### src/rtl/pwm_gen_if.sv
// -----------------------------------------------------------------------------
// pwm_gen_if
// Register bus between a host and the PWM generator.
//   A   : register select (0 CTRL, 1 PERIOD, 2 DUTY, 3 STATUS)
//   WD  : write data
//   WE  : write strobe; register A is written on the clock edge while high
//   RD  : combinational read data of register A, zero-extended
// Modports: master (host side), slave (pwm_gen side).
// -----------------------------------------------------------------------------
interface pwm_gen_if;
    logic [1:0]  A;
    logic [31:0] WD;
    logic        WE;
    logic [31:0] RD;

    modport master (output A, output WD, output WE, input RD);
    modport slave  (input A, input WD, input WE, output RD);
endinterface

### src/rtl/pwm_gen.sv
// -----------------------------------------------------------------------------
// pwm_gen
// Memory-mapped PWM generator. A free-running prescaler feeds a period counter;
// PERIOD and DUTY are double-buffered into shadows (per_a/duty_a) that only
// reload while disabled or at a period boundary, so register writes never
// disturb the cycle that is in progress.
//
// Ports
//   clk    : system clock, all state on the rising edge
//   rst_n  : asynchronous active-low reset
//   bus    : register bus (pwm_gen_if.slave)
//   PWM    : registered PWM output
//   irq    : period-end interrupt (present only when PWM_IRQ_EN is defined)
//
// Register map
//   0 CTRL   [0] EN, [1] IRQ enable (PWM_IRQ_EN only), [8+:PRE_W] PRESCALE
//   1 PERIOD [CNT_W-1:0]
//   2 DUTY   [CNT_W-1:0]
//   3 STATUS [0] running (= EN, read-only), [1] done flag (PWM_IRQ_EN only,
//            cleared by writing 1 to bit 1; a simultaneous boundary wins)
//
// Build option: define PWM_IRQ_EN to add the done flag, IRQ enable and irq port.
// -----------------------------------------------------------------------------
module pwm_gen #(
    parameter int CNT_W = 16,
    parameter int PRE_W = 8
) (
    input  logic      clk,
    input  logic      rst_n,
    pwm_gen_if.slave  bus,
    output logic      PWM
`ifdef PWM_IRQ_EN
    ,
    output logic      irq
`endif
);

    typedef enum logic [1:0] {
        REG_CTRL   = 2'd0,
        REG_PERIOD = 2'd1,
        REG_DUTY   = 2'd2,
        REG_STATUS = 2'd3
    } reg_sel_e;

    reg_sel_e          sel;
    logic              wr_ctrl;
    logic              wr_period;
    logic              wr_duty;

    // Programmer-visible registers
    logic              en;
    logic [PRE_W-1:0]  prescale;
    logic [CNT_W-1:0]  period_r;
    logic [CNT_W-1:0]  duty_r;

    // Shadows and counters
    logic [CNT_W-1:0]  per_a;
    logic [CNT_W-1:0]  duty_a;
    logic [PRE_W-1:0]  pre_cnt;
    logic [CNT_W-1:0]  cnt;
    logic              pwm_q;

    logic              tick;
    logic              boundary;
    logic              load_shadow;

`ifdef PWM_IRQ_EN
    logic              irq_en;
    logic              done;
    logic              wr_status;
`endif

    assign sel       = reg_sel_e'(bus.A);
    assign wr_ctrl   = bus.WE && (sel == REG_CTRL);
    assign wr_period = bus.WE && (sel == REG_PERIOD);
    assign wr_duty   = bus.WE && (sel == REG_DUTY);

    // Prescaler compares against the live PRESCALE value, so a change takes
    // effect immediately; if pre_cnt is already above the new value it simply
    // wraps through 2^PRE_W before matching again.
    assign tick        = en && (pre_cnt == prescale);
    assign boundary    = tick && (cnt == per_a);
    assign load_shadow = !en || boundary;

    // Register file
    // NOTE: sequential state uses non-blocking assignments so every flop
    // samples the pre-edge values; this is what makes a write on a boundary
    // edge reach the shadows only one period later.
    always_ff @(posedge clk or negedge rst_n) begin
        if (!rst_n) begin
            en       <= 1'b0;
            prescale <= '0;
            period_r <= '0;
            duty_r   <= '0;
        end else begin
            if (wr_ctrl) begin
                en       <= bus.WD[0];
                prescale <= bus.WD[8 +: PRE_W];
            end
            if (wr_period) period_r <= bus.WD[CNT_W-1:0];
            if (wr_duty)   duty_r   <= bus.WD[CNT_W-1:0];
        end
    end

    // Prescaler, period counter, shadows and output flop
    always_ff @(posedge clk or negedge rst_n) begin
        if (!rst_n) begin
            pre_cnt <= '0;
            cnt     <= '0;
            per_a   <= '0;
            duty_a  <= '0;
            pwm_q   <= 1'b0;
        end else begin
            if (!en) begin
                pre_cnt <= '0;
                cnt     <= '0;
            end else if (tick) begin
                pre_cnt <= '0;
                cnt     <= boundary ? '0 : cnt + 1'b1;
            end else begin
                pre_cnt <= pre_cnt + 1'b1;
            end

            if (load_shadow) begin
                per_a  <= period_r;
                duty_a <= duty_r;
            end

            // Output lags the counter by one clock; DUTY > PERIOD keeps it high.
            pwm_q <= en && (cnt < duty_a);
        end
    end

    assign PWM = pwm_q;

`ifdef PWM_IRQ_EN
    assign wr_status = bus.WE && (sel == REG_STATUS);

    always_ff @(posedge clk or negedge rst_n) begin
        if (!rst_n) begin
            irq_en <= 1'b0;
            done   <= 1'b0;
        end else begin
            if (wr_ctrl) irq_en <= bus.WD[1];
            // Boundary set takes priority over a coincident software clear.
            if (boundary)                     done <= 1'b1;
            else if (wr_status && bus.WD[1])  done <= 1'b0;
        end
    end

    assign irq = done & irq_en;
`endif

    // Read mux
    // NOTE: rd_mux gets a full default before the case so no latch can be
    // inferred for bits or selects the case leaves untouched.
    logic [31:0] rd_mux;

    always_comb begin
        rd_mux = '0;
        unique case (sel)
            REG_CTRL: begin
                rd_mux[0]          = en;
                rd_mux[8 +: PRE_W] = prescale;
`ifdef PWM_IRQ_EN
                rd_mux[1]          = irq_en;
`endif
            end
            REG_PERIOD: rd_mux[CNT_W-1:0] = period_r;
            REG_DUTY:   rd_mux[CNT_W-1:0] = duty_r;
            REG_STATUS: begin
                rd_mux[0] = en;
`ifdef PWM_IRQ_EN
                rd_mux[1] = done;
`endif
            end
            default: rd_mux = '0;
        endcase
    end

    assign bus.RD = rd_mux;

    // Only part of WD is decoded; fold the rest into a named sink.
    logic unused_wd;
    assign unused_wd = &{1'b0, bus.WD};

endmodule

### src/flat_wrapper.sv
// flat-port wrapper written by rule: the top's interface ports become plain ports
module pwm_gen_flat 
#(
    parameter int CNT_W = 16,
    parameter int PRE_W = 8
)
  (clk, rst_n, PWM, bus_A, bus_WD, bus_WE, bus_RD);
  pwm_gen_if bus_i ();
  input  logic clk;
  input  logic rst_n;
  output logic PWM;
  input wire logic [$bits(bus_i.A)-1:0] bus_A;
  input wire logic [$bits(bus_i.WD)-1:0] bus_WD;
  input wire logic [$bits(bus_i.WE)-1:0] bus_WE;
  output wire logic [$bits(bus_i.RD)-1:0] bus_RD;
  assign bus_i.A = bus_A;
  assign bus_i.WD = bus_WD;
  assign bus_i.WE = bus_WE;
  assign bus_RD = bus_i.RD;
  pwm_gen #(.CNT_W(CNT_W), .PRE_W(PRE_W)) u_core (.clk(clk), .rst_n(rst_n), .bus(bus_i), .PWM(PWM));
endmodule
### config.mk
export PLATFORM = asap7
export DESIGN_NAME = pwm_gen_flat
export DESIGN_NICKNAME = d
export VERILOG_FILES = /design/src/rtl/pwm_gen_if.sv /design/src/rtl/pwm_gen.sv /design/src/flat_wrapper.sv
export SDC_FILE = /design/constraint.sdc
export NUM_CORES = 1
export LEC_CHECK = 0
export ABC_AREA = 1
export BUFFER_PORTS_ARGS = -buffer_cell BUFx2_ASAP7_75t_R
export CELL_PAD_IN_SITES_DETAIL_PLACEMENT = 1
export CELL_PAD_IN_SITES_GLOBAL_PLACEMENT = 1
export CORE_MARGIN = 2
export CORE_UTILIZATION = 52
export CORNER = TC
export DETAILED_ROUTE_END_ITERATION = 16
export GPL_ROUTABILITY_DRIVEN = 0
export PLACE_DENSITY = 0.85
export REMOVE_ABC_BUFFERS = 1
export SLEW_MARGIN = 10
export SYNTH_ARGS = -nofsm -noshare
export SYNTH_HDL_FRONTEND = slang
export SYNTH_SLANG_ARGS = --single-unit
### constraint.sdc
# times in ps, capacitances in fF
create_clock -name clk -period 420 [get_ports clk]
set_input_delay 63 -clock clk [delete_from_list [all_inputs] [get_ports clk]]
set_output_delay 63 -clock clk [all_outputs]
set_load 5 [all_outputs]
== After elaboration in Yosys (flattened, before gate mapping) ==
Index checks and enable logic that the tools add are counted.

* Bits in registers: 98
* Word-level logic and storage cells: 36
* Input port bits: 37
* Output and inout port bits: 33

* $lt $le $gt $ge: 1
* Reductions and logical operators: 10
* Muxes and demuxes: 8
* Equal/unequal tests: 6
* $add $sub $neg: 2

{| class="wikitable"
|+ Operator list
! cell !! count
|-
| 2-to-1 mux 16 bit || 3
|-
| one-hot mux 8 bit (3 select lines) || 1
|-
| adder 16 x 1 -> 16 bit (second input constant) || 1
|-
| == test 16 bit || 1
|-
| less-than comparator 16 bit || 1
|-
| 2-to-1 mux 8 bit || 2
|-
| one-hot mux 7 bit (2 select lines) || 1
|-
| adder 8 x 1 -> 8 bit (second input constant) || 1
|-
| == test 8 bit || 1
|-
| logical AND 1 bit || 6
|-
| == test 2 bit (second input constant) || 2
|-
| one-hot mux 1 bit (3 select lines) || 1
|-
| == test 2 x 1 -> 1 bit (second input constant) || 1
|-
| zero test 2 bit || 1
|-
| inequality test 2 bit (second input constant) || 1
|-
| OR reduction 2 bit || 1
|-
| zero test 1 bit || 1
|-
| logical OR 1 bit || 1
|}

== Depth between registers and ports, before layout ==
Gate-level depths: netlist of run 1.

* Depth after elaboration: 6
* Depth in mapped cells: 11
* Depth with buffers taken out: 8

== Worst setup path before layout of run 1 ==
OpenSTA, ideal clock, no wires.

* Kind: register -> register
* From: register u_core.pre_cnt[0]
* To: register u_core.cnt[1]
* Arrival time: 258.8 ps
* Period minus slack after synthesis: 286.1 ps
* Path slack: 133.9 ps
* Stages on the path, launching flop included: 8
* Data required time: 392.7 ps
* Buffers on the path: 1
* Library setup time: 27.3 ps
* Cell sequence: DFFASRHQNx1 XOR2x2 NOR2x1 NAND2x1 OAI21x1 BUFx6f AND2x2 NOR3x1

* Word-level cells in the longest chain between the ends: 6
* Elaborated cells on any way between the ends: 7
* Classes of those cells: eq/ne: 2; mux: 3; reduce/logical: 2

{| class="wikitable"
|+ RTL lines
! element !! RTL line !! text
|-
| start: declaration || pwm_gen.sv:59 || <nowiki>logic [PRE_W-1:0] pre_cnt;</nowiki>
|-
| start signal: assignment || pwm_gen.sv:121 || <nowiki>pre_cnt <= pre_cnt + 1'b1;</nowiki>
|-
| == test 8 bit (*) || pwm_gen.sv:81 || <nowiki>assign tick = en && (pre_cnt == prescale);</nowiki>
|-
| logical AND 1 bit (*) || pwm_gen.sv:81 ||
|-
| logical AND 1 bit || pwm_gen.sv:82 || <nowiki>assign boundary = tick && (cnt == per_a);</nowiki>
|-
| 2-to-1 mux 16 bit || pwm_gen.sv:119 || <nowiki>cnt <= boundary ? '0 : cnt + 1'b1;</nowiki>
|-
| 2-to-1 mux 16 bit || pwm_gen.sv:117 || <nowiki>end else if (tick) begin</nowiki>
|-
| 2-to-1 mux 16 bit || pwm_gen.sv:114 || <nowiki>if (!en) begin</nowiki>
|-
| end signal: assignment || pwm_gen.sv:119 ||
|-
| end: declaration || pwm_gen.sv:60 || <nowiki>logic [CNT_W-1:0] cnt;</nowiki>
|}

Every way passes the cells marked *; elsewhere a longest branch is shown, timed or not. The select of a mux whose other input is x is not followed.
A chain may end at the register's enable or synchronous reset.

== Final worst setup path of run 1 ==
* From: input port bus_A[1]
* To: output port bus_RD[0]

* Word-level cells in the longest chain between the ends: 3
* Elaborated cells on any way between the ends: 6
* Classes of those cells: eq/ne: 3; mux: 1; reduce/logical: 2

{| class="wikitable"
|+ RTL lines
! element !! RTL line !! text
|-
| start: declaration || flat_wrapper.sv:12 || <nowiki>input wire logic [$bits(bus_i.A)-1:0] bus_A;</nowiki>
|-
| == test 2 bit / zero test 2 bit (equally long branches) || pwm_gen.sv:161 || <nowiki>unique case (sel)</nowiki>
|-
| OR reduction 2 bit (no line) || - ||
|-
| one-hot mux 1 bit (3 select lines) (*) || pwm_gen.sv:161 ||
|-
| end: declaration || flat_wrapper.sv:15 || <nowiki>output wire logic [$bits(bus_i.RD)-1:0] bus_RD;</nowiki>
|}

Every way passes the cells marked *; elsewhere a longest branch is shown, timed or not.

==> results of run 1 <==
synthesized netlist by cell type:
cell type     n  area share, %
NOR2x1       98            8.9
AND4x1        2           0.21
TIELOx1       1          0.046
BUFx3         9           0.82
BUFx2        29            2.2
OAI22x1       1           0.15
BUFx6f        7            1.1
BUFx4         3           0.32
TIEHIx1       1          0.046
NAND2x2      40            6.1
AOI22x1       1           0.15
XNOR2x2      22            3.7
AO221x1       8            1.2
XOR2x2       30            5.0
OR4x1         1           0.11
AND3x1       21            1.9
NAND3x1       6            1.0
OR2x2         1          0.091
MAJx2         5           0.68
DFFASRHQNx1  98             39
AOI21x1      18            2.2
AO21x1       43            3.9
INVx2         1          0.061
XNOR2x1       2           0.36
OR3x1         4           0.36
NOR2x2        1           0.15
AO22x1        8            1.1
OAI21x1      38            4.6
NOR3x1       13            2.2
AND2x2        9           0.82
NAND2x1      74            6.7
INVx1        99            4.5
BUFx12f       2           0.55
stage by stage:
stage | setup TNS, ps | cell area (sq um) | util (%)
detailed placement | 0 | 103 | 57.6
floorplan | -9096 | 96.1 | -
finish | 0 | 104 | 58.5
global route | 0 | 104 | 58.5
global placement | 0 | 103 | 57.6
CTS | 0 | 104 | 58.5
worst paths after layout:
kind	from	end	slack, ps
setup / recovery	bus_A[1]	bus_RD[0]	55
hold / removal	rst_n	u_core.cnt[11]$_DFFE_PN0P_	8
setup reg to reg	u_core.prescale[0]$_DFFE_PN0P_	u_core.cnt[12]$_DFFE_PN0P_	74
hold reg to reg	u_core.duty_r[1]$_DFFE_PN0P_	u_core.duty_a[1]$_DFFE_PN0P_	71
max in group asynchronous	rst_n	u_core.prescale[1]$_DFFE_PN0P_	294
min in group clk	bus_WD[1]	u_core.duty_r[1]$_DFFE_PN0P_	12
cells in the final DEF (no fill, tap or decap), types with 2 or more instances in the layout:
cell type and count:
AND3x1 21, BUFx2 36, AND4x1 2, XNOR2x2 22, NAND2x2 40, NOR2x1 98
XOR2x2 30, AO21x1 43, BUFx4 9, AND2x2 9, MAJx2 5, TIELOx1 16
AOI21x1 18, INVx1 99, AO221x1 8, XNOR2x1 2, BUFx6f 4, NAND2x1 74
TIEHIx1 98, OR3x1 4, BUFx3 8, AO22x1 8, OAI21x1 38, NOR3x1 13
DFFASRHQNx1 98, INVx4 2, NAND3x1 6
power breakdown:
part / internal [mW] / switching (mW) / leakage [nW]
sequential: 0.275 / 0.0484 / 16.0
clock: 0.0554 / 0.0974 / 1.94
combinational: 0.147 / 0.202 / 44.6
per-layer routing:
metal | GRT usage [%] | routed length, um | vias to the layer above
M1 | - | - | 2262
M2 | 15.7 | 671 | 3302
M3 | 16.3 | 962 | 253
M4 | 1.61 | 127 | 44
M5 | 1.66 | 46 | 0
M6 | 0 | 0 | 0
M7 | 0 | 0 | -
logic make-up after synthesis:
| family | count (synthesis) |
|---|---|
| simple gates | 270 |
| other cells | 2 |
| xor+xnor | 54 |
| flops | 98 |
| fa+ha+maj | 5 |
| compound gates | 117 |
| buf+inv | 150 |
registers in the layout, indices dropped and copies added, names as in the netlist:
signal	count
u_core.prescale	8
u_core.pre_cnt	8
u_core.period_r	16
u_core.PWM	1
u_core.per_a	16
u_core.duty_r	16
u_core.cnt	16
u_core.duty_a	16
u_core.en	1
final cells by class:
cell class,instances,area share [%]
Clock inverter,5,0.447
Timing Repair Buffer,48,3.74
Sequential cell,98,35.6
Clock buffer,10,1.07
Multi-Input combinational cell,446,47.5
Inverter,100,4.20
Tie cell,114,4.77
Tap cell,98,2.74
critical path, delay by kind of cell:
family          cells  cell delay (ps)
compound gates      2               73
buf+inv             3               87
simple gates        1               73
==> results.json, run 1 <==
{
  "slew_violations": 0,
  "avgViaCountPerCell": 6.38,
  "startpoint_type": "input port",
  "synthXorXnorAreaFrac_pct": 9.05,
  "status": "finished, final reports clean",
  "fin_ws_ps": 54.7,
  "worst_ir_drop_vdd_v": 0.00276,
  "maxCapViolations": 0,
  "antenna_cells": 0,
  "pin_count": 70,
  "area_growth_pct": 8.86,
  "clock_sinks": 98,
  "clkTransAtPathRegs_ps": 29,
  "post-route-period-util_pct": 87.0,
  "die_w_um": 17.6,
  "crit_type": "in -> out",
  "setup_violations": 0,
  "ys_types": 33,
  "drive_above_1_share_pct": 21.0,
  "fp-row-count": 49,
  "worstHoldPathType": "in -> async",
  "crit_required_ps": 357,
  "synth-adder-area-share_pct": 0.684,
  "avgSynthCellArea_sq_um": 0.138,
  "port_buffers": 37,
  "yosysWarnings": 1,
  "cts_tree": "built",
  "syn-cell-area_sq_um": 96.0,
  "hpwlAfterDp_mm": 1.41,
  "crit_top_cell": "BUFx2",
  "htree_levels": 3,
  "cts_buffers": 9,
  "cts_buffer_depth": 2,
  "synth-compound-area-share_pct": 13.3,
  "core_area_sq_um": 179,
  "cpMaxStageDelayCell": "NOR2x1",
  "rsz0062_at_grt": "no",
  "power.density_mw_per_mm2": 7900,
  "grt_pass1_wl_mm": 2.92,
  "grt_max_degree": 53,
  "cts_hold_buf": 0,
  "final_hold_viol_count": 0,
  "layout.nets": 854,
  "initial_core_util_pct": 53.7,
  "regArea_sq_um": 37.1,
  "num_vias": 5861,
  "fmax_mhz": 2740,
  "gr-usage-all-layers_pct": 7.31,
  "num-fill-cells": 1297,
  "end_kind": "primary output",
  "ff2ff_path_depth": 8,
  "synthSimpleGateAreaFrac_pct": 28.6,
  "dieArea_sq_um": 309,
  "drc": 0,
  "post-cts-setup-buffer-count": 0,
  "ys_seq_area_share_pct": 38.7,
  "initialDrtViolationCount": 110,
  "multi_input_area_sq_um": 49.6,
  "die_h_um": 17.6,
  "grt_pass1_vias": 5807,
  "worst_pin_slew_ps": 175,
  "placed_cells": 904,
  "routed_wl_mm": 1.81,
  "crit_fanout": 17,
  "ant_nets": 0,
  "relSlewSlack_pct": 45.3,
  "grt_overflow": 0,
  "path_cells": "BUFx2 -> INVx1 -> NOR2x1 -> AO22x1 -> AO21x1 -> BUFx2",
  "synth_seq_cells": 98,
  "final_cells": 919,
  "total_power_uw": 825,
  "fin_crit_ps": 365,
  "drtPass1Iterations": 4,
  "synth_comb_area_leader": "simple AND/OR/NAND/NOR gates",
  "root_buffer": "BUFx4",
  "insertion_delay_ps": 67,
  "crit_path_max_incr_delay_ps": 73,
  "wl_per_cell_um": 1.97,
  "place_ws_ps": 58.2,
  "hold_ws_ps": 8.19,
  "skew_ps": 5.80,
  "synthCells": 696,
  "worstPathArrival_ps": 302,
  "post_cts_resized": 0,
  "power_leakage_nw": 62.6
}
(Power assumes the default switching activity.)
==> run 2, diff against run 1 <==
--- a/config.mk
+++ b/config.mk
@@ -9,13 +9,13 @@
 export BUFFER_PORTS_ARGS = -buffer_cell BUFx2_ASAP7_75t_R
 export CELL_PAD_IN_SITES_DETAIL_PLACEMENT = 1
 export CELL_PAD_IN_SITES_GLOBAL_PLACEMENT = 1
+export CORE_ASPECT_RATIO = 1.25
 export CORE_MARGIN = 2
 export CORE_UTILIZATION = 52
 export CORNER = TC
 export DETAILED_ROUTE_END_ITERATION = 16
 export GPL_ROUTABILITY_DRIVEN = 0
 export PLACE_DENSITY = 0.85
-export REMOVE_ABC_BUFFERS = 1
 export SLEW_MARGIN = 10
 export SYNTH_ARGS = -nofsm -noshare
 export SYNTH_HDL_FRONTEND = slang
==> run 2 against run 1 <==
  * Count of clock-buffer cells in the layout did not move
  * Clock power barely moved
  * First-iteration DRC count rose by 42%
  * Hold slack improved by 5.3 ps
==> results.json, run 2 (synthesis results as in run 1) <==
{
  "status": "finished, final reports clean",
  "initialDrtViolationCount": 156,
  "layout_common_cells": "INVx1, NOR2x1, DFFASRHQNx1, TIEHIx1, NAND2x1",
  "power.density_mw_per_mm2": 7810,
  "drtPass1Iterations": 4,
  "fmax_mhz": 2950,
  "drc": 0,
  "antenna_cells": 0,
  "design_area_sq_um": 105,
  "core_area_sq_um": 180,
  "crit_path_start": "u_core.prescale[2]$_DFFE_PN0P_",
  "routed_wl_mm": 1.80,
  "worstPathArrival_ps": 388,
  "grt_overflow": 0,
  "worst_ir_drop_vdd_v": 0.00193,
  "clock_sinks": 98,
  "area_growth_pct": 9.69,
  "grt_pass1_vias": 5786,
  "placed_cell_area_sq_um": 104,
  "fp-row-count": 55,
  "r2r_slack_ps": 81,
  "grt_pass1_wl_mm": 2.93,
  "port_buffers": 37,
  "setup_violations": 0,
  "final_hold_viol_count": 0,
  "path_cells": "XOR2x2 -> NOR2x1 -> NAND2x1 -> OAI21x1 -> BUFx3 -> AND2x2 -> AOI21x1 -> NOR2x1",
  "crit_fanout": 10,
  "num_vias": 5862,
  "end_kind": "flip-flop",
  "avgViaCountPerCell": 6.26,
  "final_common_cell": "INVx1",
  "fin_crit_ps": 339,
  "cpMaxStageDelayCell": "DFFASRHQNx1",
  "crit_type": "reg -> reg",
  "top_usage_layer": "M3",
  "crit_path_max_incr_delay_ps": 81,
  "m2_usage_pct": 14.8,
  "cts_buffers": 9,
  "multi_input_area_sq_um": 49.6,
  "maxCapViolations": 0,
  "initial_core_util_pct": 53.4,
  "worst_r2r_startpoint": "u_core.prescale[2]$_DFFE_PN0P_",
  "pin_count": 70,
  "grtUsagem4_pct": 1.94,
  "grt_max_degree": 68,
  "skew_ps": 5.93,
  "rsz0062_at_grt": "no",
  "cts_tree": "built",
  "wl_per_cell_um": 1.92,
  "worstHoldPathType": "in -> async",
  "regArea_sq_um": 37.1,
  "insertion_delay_ps": 68,
  "use_m3_pct": 16.3,
  "root_buffer": "BUFx4",
  "tns_ps": 0,
  "ff2ff_path_depth": 8,
  "crit_top_cell": "NOR2x1",
  "endpoint": "u_core.cnt[7]$_DFFE_PN0P_",
  "r2r-end": "u_core.cnt[7]$_DFFE_PN0P_",
  "layout.nets": 858,
  "cts_buffer_depth": 2,
  "power_leakage_nw": 63.3,
  "dieArea_sq_um": 310,
  "worst_pin_slew_ps": 161,
  "die_h_um": 19.2,
  "clkTransAtPathRegs_ps": 31,
  "hpwlAfterDp_mm": 1.43,
  "drive_above_1_share_pct": 21.4,
  "die_w_um": 16.2,
  "crit_required_ps": 469,
  "num-fill-cells": 1312,
  "post_cts_resized": 0,
  "post-route-period-util_pct": 80.7,
  "gr-usage-all-layers_pct": 7.23,
  "relSlewSlack_pct": 49.5,
  "ant_nets": 0,
  "htree_levels": 3,
  "startpoint_type": "flip-flop",
  "slew_violations": 0
}
## run 2: cell count changes in the layout (fill, tap and decap cells not counted)
cell / delta
BUFx2: +1
INVx4: -1
BUFx10: -1
INVx5: -1
BUFx8: +1
BUFx3: +1
BUFx6f: +2
INVx3: +3
## run 2: cell type report
cell class | count | share of cell area (%)
clock buffers | 10 | 1.04
inverters | 100 | 4.17
tie cells | 114 | 4.74
well taps | 110 | 3.05
multi-input cells | 446 | 47.1
repair buffers | 52 | 4.14
clock inverters | 6 | 0.471
flip-flops and latches | 98 | 35.3
## run 2: worst max-delay path, delay by kind of cell (launching register included)
family                    cells  cell delay [ps]
and+or+nand+nor               4               75
xor gates and xnor gates      1               38
DFF                           1               81
AOI/OAI and AO/OA             2               72
buffers and inverters         1               49
## run 2: worst min path at each step
| stage | start | end | slack (ps) | cells after the start |
|---|---|---|---|---|
| after global routing | bus_WD[13] | u_core.prescale[5]$_DFFE_PN0P_ | 8 | 2 |
| after detailed placement | u_core.pre_cnt[7]$_DFF_PN0_ | u_core.pre_cnt[7]$_DFF_PN0_ | 74 | 1 |
| after CTS | rst_n | u_core.duty_a[10]$_DFFE_PN0P_ | 2 | 1 |
| after global placement | u_core.pre_cnt[7]$_DFF_PN0_ | u_core.pre_cnt[7]$_DFF_PN0_ | 73 | 1 |
| final | rst_n | u_core.duty_a[11]$_DFFE_PN0P_ | 13 | 2 |
| after floorplan | rst_n | u_core.PWM$_DFF_PN0_ | 42 | 0 |
## run 2: per-layer routing
layer  vias up  routed length (um)
M1        2271                   -
M2        3290                 634
M3         247                 986
M4          54                 127
M5           0                  50
M6           0                   0
M7           -                   0
## run 2: timing repair
action,CTS,global route
setup buffers,0,0
endpoints found under the hold margin,0,5
setup endpoints to repair,0,0
hold buffers,0,1
## run 2: where the power goes
part | internal (mW) | switching [mW]
combinational | 0.148 | 0.202
sequential | 0.275 | 0.0480
clock | 0.0536 | 0.0963
total | 0.476 | 0.346
## run 2: stage by stage
stage               utilization (%)  instances  setup slack [ps]  power, mW  hold WS [ps]
floorplan                         -        808               134      0.639          41.8
global placement               57.7        919              89.2      0.672          72.8
detailed placement             57.7        919              87.4      0.679          74.1
CTS                            58.6        935              82.6      0.827          1.72
global route                   58.6        936              69.4      0.852          7.73
finish                         58.6        936              81.0      0.822          13.5
==> run 3, diff against run 2 <==
--- a/config.mk
+++ b/config.mk
@@ -11,11 +11,11 @@
 export CELL_PAD_IN_SITES_GLOBAL_PLACEMENT = 1
 export CORE_ASPECT_RATIO = 1.25
 export CORE_MARGIN = 2
-export CORE_UTILIZATION = 52
+export CORE_UTILIZATION = 44
 export CORNER = TC
 export DETAILED_ROUTE_END_ITERATION = 16
 export GPL_ROUTABILITY_DRIVEN = 0
-export PLACE_DENSITY = 0.85
+export PLACE_DENSITY = 0.77
 export SLEW_MARGIN = 10
 export SYNTH_ARGS = -nofsm -noshare
 export SYNTH_HDL_FRONTEND = slang
==> constraint.sdc (replaced) <==
# times in ps, capacitances in fF
create_clock -name clk -period 310 [get_ports clk]
set_input_delay 46.5 -clock clk [delete_from_list [all_inputs] [get_ports clk]]
set_output_delay 46.5 -clock clk [all_outputs]
set_load 5 [all_outputs]
==> run 3 against run 2 <==
  * Via count is 1.8% higher
  * Wire length rose by 3.7%
  * Total power grew 38%
  * Register-to-register slack worse by 74 ps
  * Setup slack got worse by 74 ps
  * Clock power up 38%
==> results.json, run 3 (synthesis results as in run 1) <==
{
  "status": "finished, final reports clean",
  "crit_required_ps": 360,
  "clock_sinks": 98,
  "post-route-period-util_pct": 97.8,
  "grt_pass1_vias": 6059,
  "avgViaCountPerCell": 6.01,
  "multi_input_area_sq_um": 49.6,
  "cts_buffers": 9,
  "final_cells": 993,
  "p_sw_share_pct": 42.4,
  "initialDrtViolationCount": 103,
  "path_buf_inv": 1,
  "cts_buffer_depth": 2,
  "area_growth_pct": 14.7,
  "dieArea_sq_um": 353,
  "p_sw_uw": 481,
  "routed_wl_mm": 1.87,
  "placed_cell_area_sq_um": 106,
  "initial_core_util_pct": 45.1,
  "gr-usage-all-layers_pct": 6.60,
  "core_area_sq_um": 213,
  "crit_top_cell": "NAND2x1",
  "end_kind": "flip-flop",
  "die_w_um": 17.2,
  "worst_ir_drop_vdd_v": 0.00273,
  "num_vias": 5967,
  "combPwrFrac_pct": 43.3,
  "port_buffers": 37,
  "grt_max_degree": 45,
  "skew_ps": 6.07,
  "p_int_uw": 653,
  "slew_violations": 0,
  "rsz0062_at_grt": "yes",
  "worstHoldPathType": "in -> async",
  "design_area_sq_um": 110,
  "crit_fanout": 11,
  "cts_tree": "built",
  "drive_above_1_share_pct": 25.7,
  "path_cells": "XOR2x2 -> NOR2x1 -> NAND2x1 -> NOR3x1 -> AOI21x1 -> BUFx3 -> NAND2x1 -> NAND2x1",
  "cpMaxStageDelayCell": "DFFASRHQNx1",
  "cp_top_family": "simple AND/OR/NAND/NOR gates",
  "fmax_mhz": 3300,
  "num-fill-cells": 1444,
  "crit_path_max_incr_delay_ps": 80,
  "die_h_um": 20.5,
  "final_hold_viol_count": 0,
  "placed_cells": 953,
  "seq_power_share_pct": 38.5,
  "startpoint_type": "flip-flop",
  "pin_count": 70,
  "layout.nets": 905,
  "hold_ws_ps": 4.05,
  "fp-row-count": 60,
  "grt_pass1_wl_mm": 3.04,
  "regArea_sq_um": 37.1,
  "power.density_mw_per_mm2": 10300,
  "layout_common_cells": "INVx1, NOR2x1, DFFASRHQNx1, TIEHIx1, NAND2x1",
  "final_common_cell": "INVx1",
  "htree_levels": 3,
  "p_clk_share_pct": 18.3,
  "worst_pin_slew_ps": 150,
  "hpwlAfterDp_mm": 1.48,
  "insertion_delay_ps": 69,
  "maxCapViolations": 0,
  "relSlewSlack_pct": 53.2,
  "antenna_cells": 0,
  "wl_per_cell_um": 1.88,
  "tns_ps": 0,
  "fin_crit_ps": 303,
  "crit_type": "reg -> reg",
  "r2r_slack_ps": 7,
  "drc": 0,
  "power_leakage_nw": 70.2,
  "clkTransAtPathRegs_ps": 33,
  "grt_overflow": 0,
  "root_buffer": "BUFx4",
  "drtPass1Iterations": 3,
  "worstPathArrival_ps": 353,
  "ant_nets": 0,
  "setup_violations": 0
}
-- run 3: cell types whose count changed in the layout (fill, tap and decap cells not counted), sizes merged --
cell     before  now
BUF          62  109
CKINVDC       0    2
INV         106  104
-- run 3: worst register-to-register path, stage by stage (launching register included) --
cell and delay [ps]:
DFFASRHQNx1 80, XOR2x2 44, NOR2x1 13, NAND2x1 21, NOR3x1 20, AOI21x1 22, BUFx3 48, NAND2x1 22
NAND2x1 13
-- run 3: worst paths after layout --
path / from / endpoint / cells after the start
min in group clk: bus_WD[12] / u_core.prescale[4]$_DFFE_PN0P_ / 3
max in group asynchronous: rst_n / u_core.per_a[4]$_DFFE_PN0P_ / 3
min reg2reg: u_core.duty_r[0]$_DFFE_PN0P_ / u_core.duty_a[0]$_DFFE_PN0P_ / 3
max reg2reg: u_core.pre_cnt[5]$_DFF_PN0_ / u_core.per_a[11]$_DFFE_PN0P_ / 8
max: u_core.pre_cnt[5]$_DFF_PN0_ / u_core.per_a[11]$_DFFE_PN0P_ / 8
min: rst_n / u_core.PWM$_DFF_PN0_ / 2
-- run 3: per-stage QoR --
stage               worst slack, ps  total power [mW]  util [%]
floorplan                      23.9             0.866         -
global placement               14.6             0.922      49.9
detailed placement             10.2             0.932      49.9
CTS                            6.14              1.14      51.4
global route                  -4.38              1.18      51.8
finish                         6.96              1.13      51.8
-- run 3: layout make-up --
type / count / area share, %
repair buffers: 99 / 7.65
well taps: 120 / 3.18
tie cells: 114 / 4.53
clock inverters: 6 / 0.928
inverters: 100 / 3.99
clock buffers: 10 / 0.901
multi-input cells: 446 / 45.1
flip-flops and latches: 98 / 33.8
-- run 3: repair_timing --
item | 4_1_cts | 5_1_grt
endpoints found under the hold margin | 73 | 0
setup buffers | 0 | 7
hold buffers | 17 | 0
resized for setup | 0 | 2
endpoints found under the setup margin | 0 | 30
-- run 3: per-layer routing --
metal	wire, um	track usage (%)
M7	0	0
M6	0	0
M5	45	1.51
M4	122	1.92
M3	1010	15.0
M2	684	13.5
-- run 3: power by group through the flow --
stage	sequential, mW	clock, mW	combinational (mW)
CTS	0.438	0.211	0.491
global route	0.442	0.220	0.516
finish	0.436	0.207	0.491
floorplan	0.439	0	0.428
detailed placement	0.447	0	0.485
global placement	0.445	0	0.477
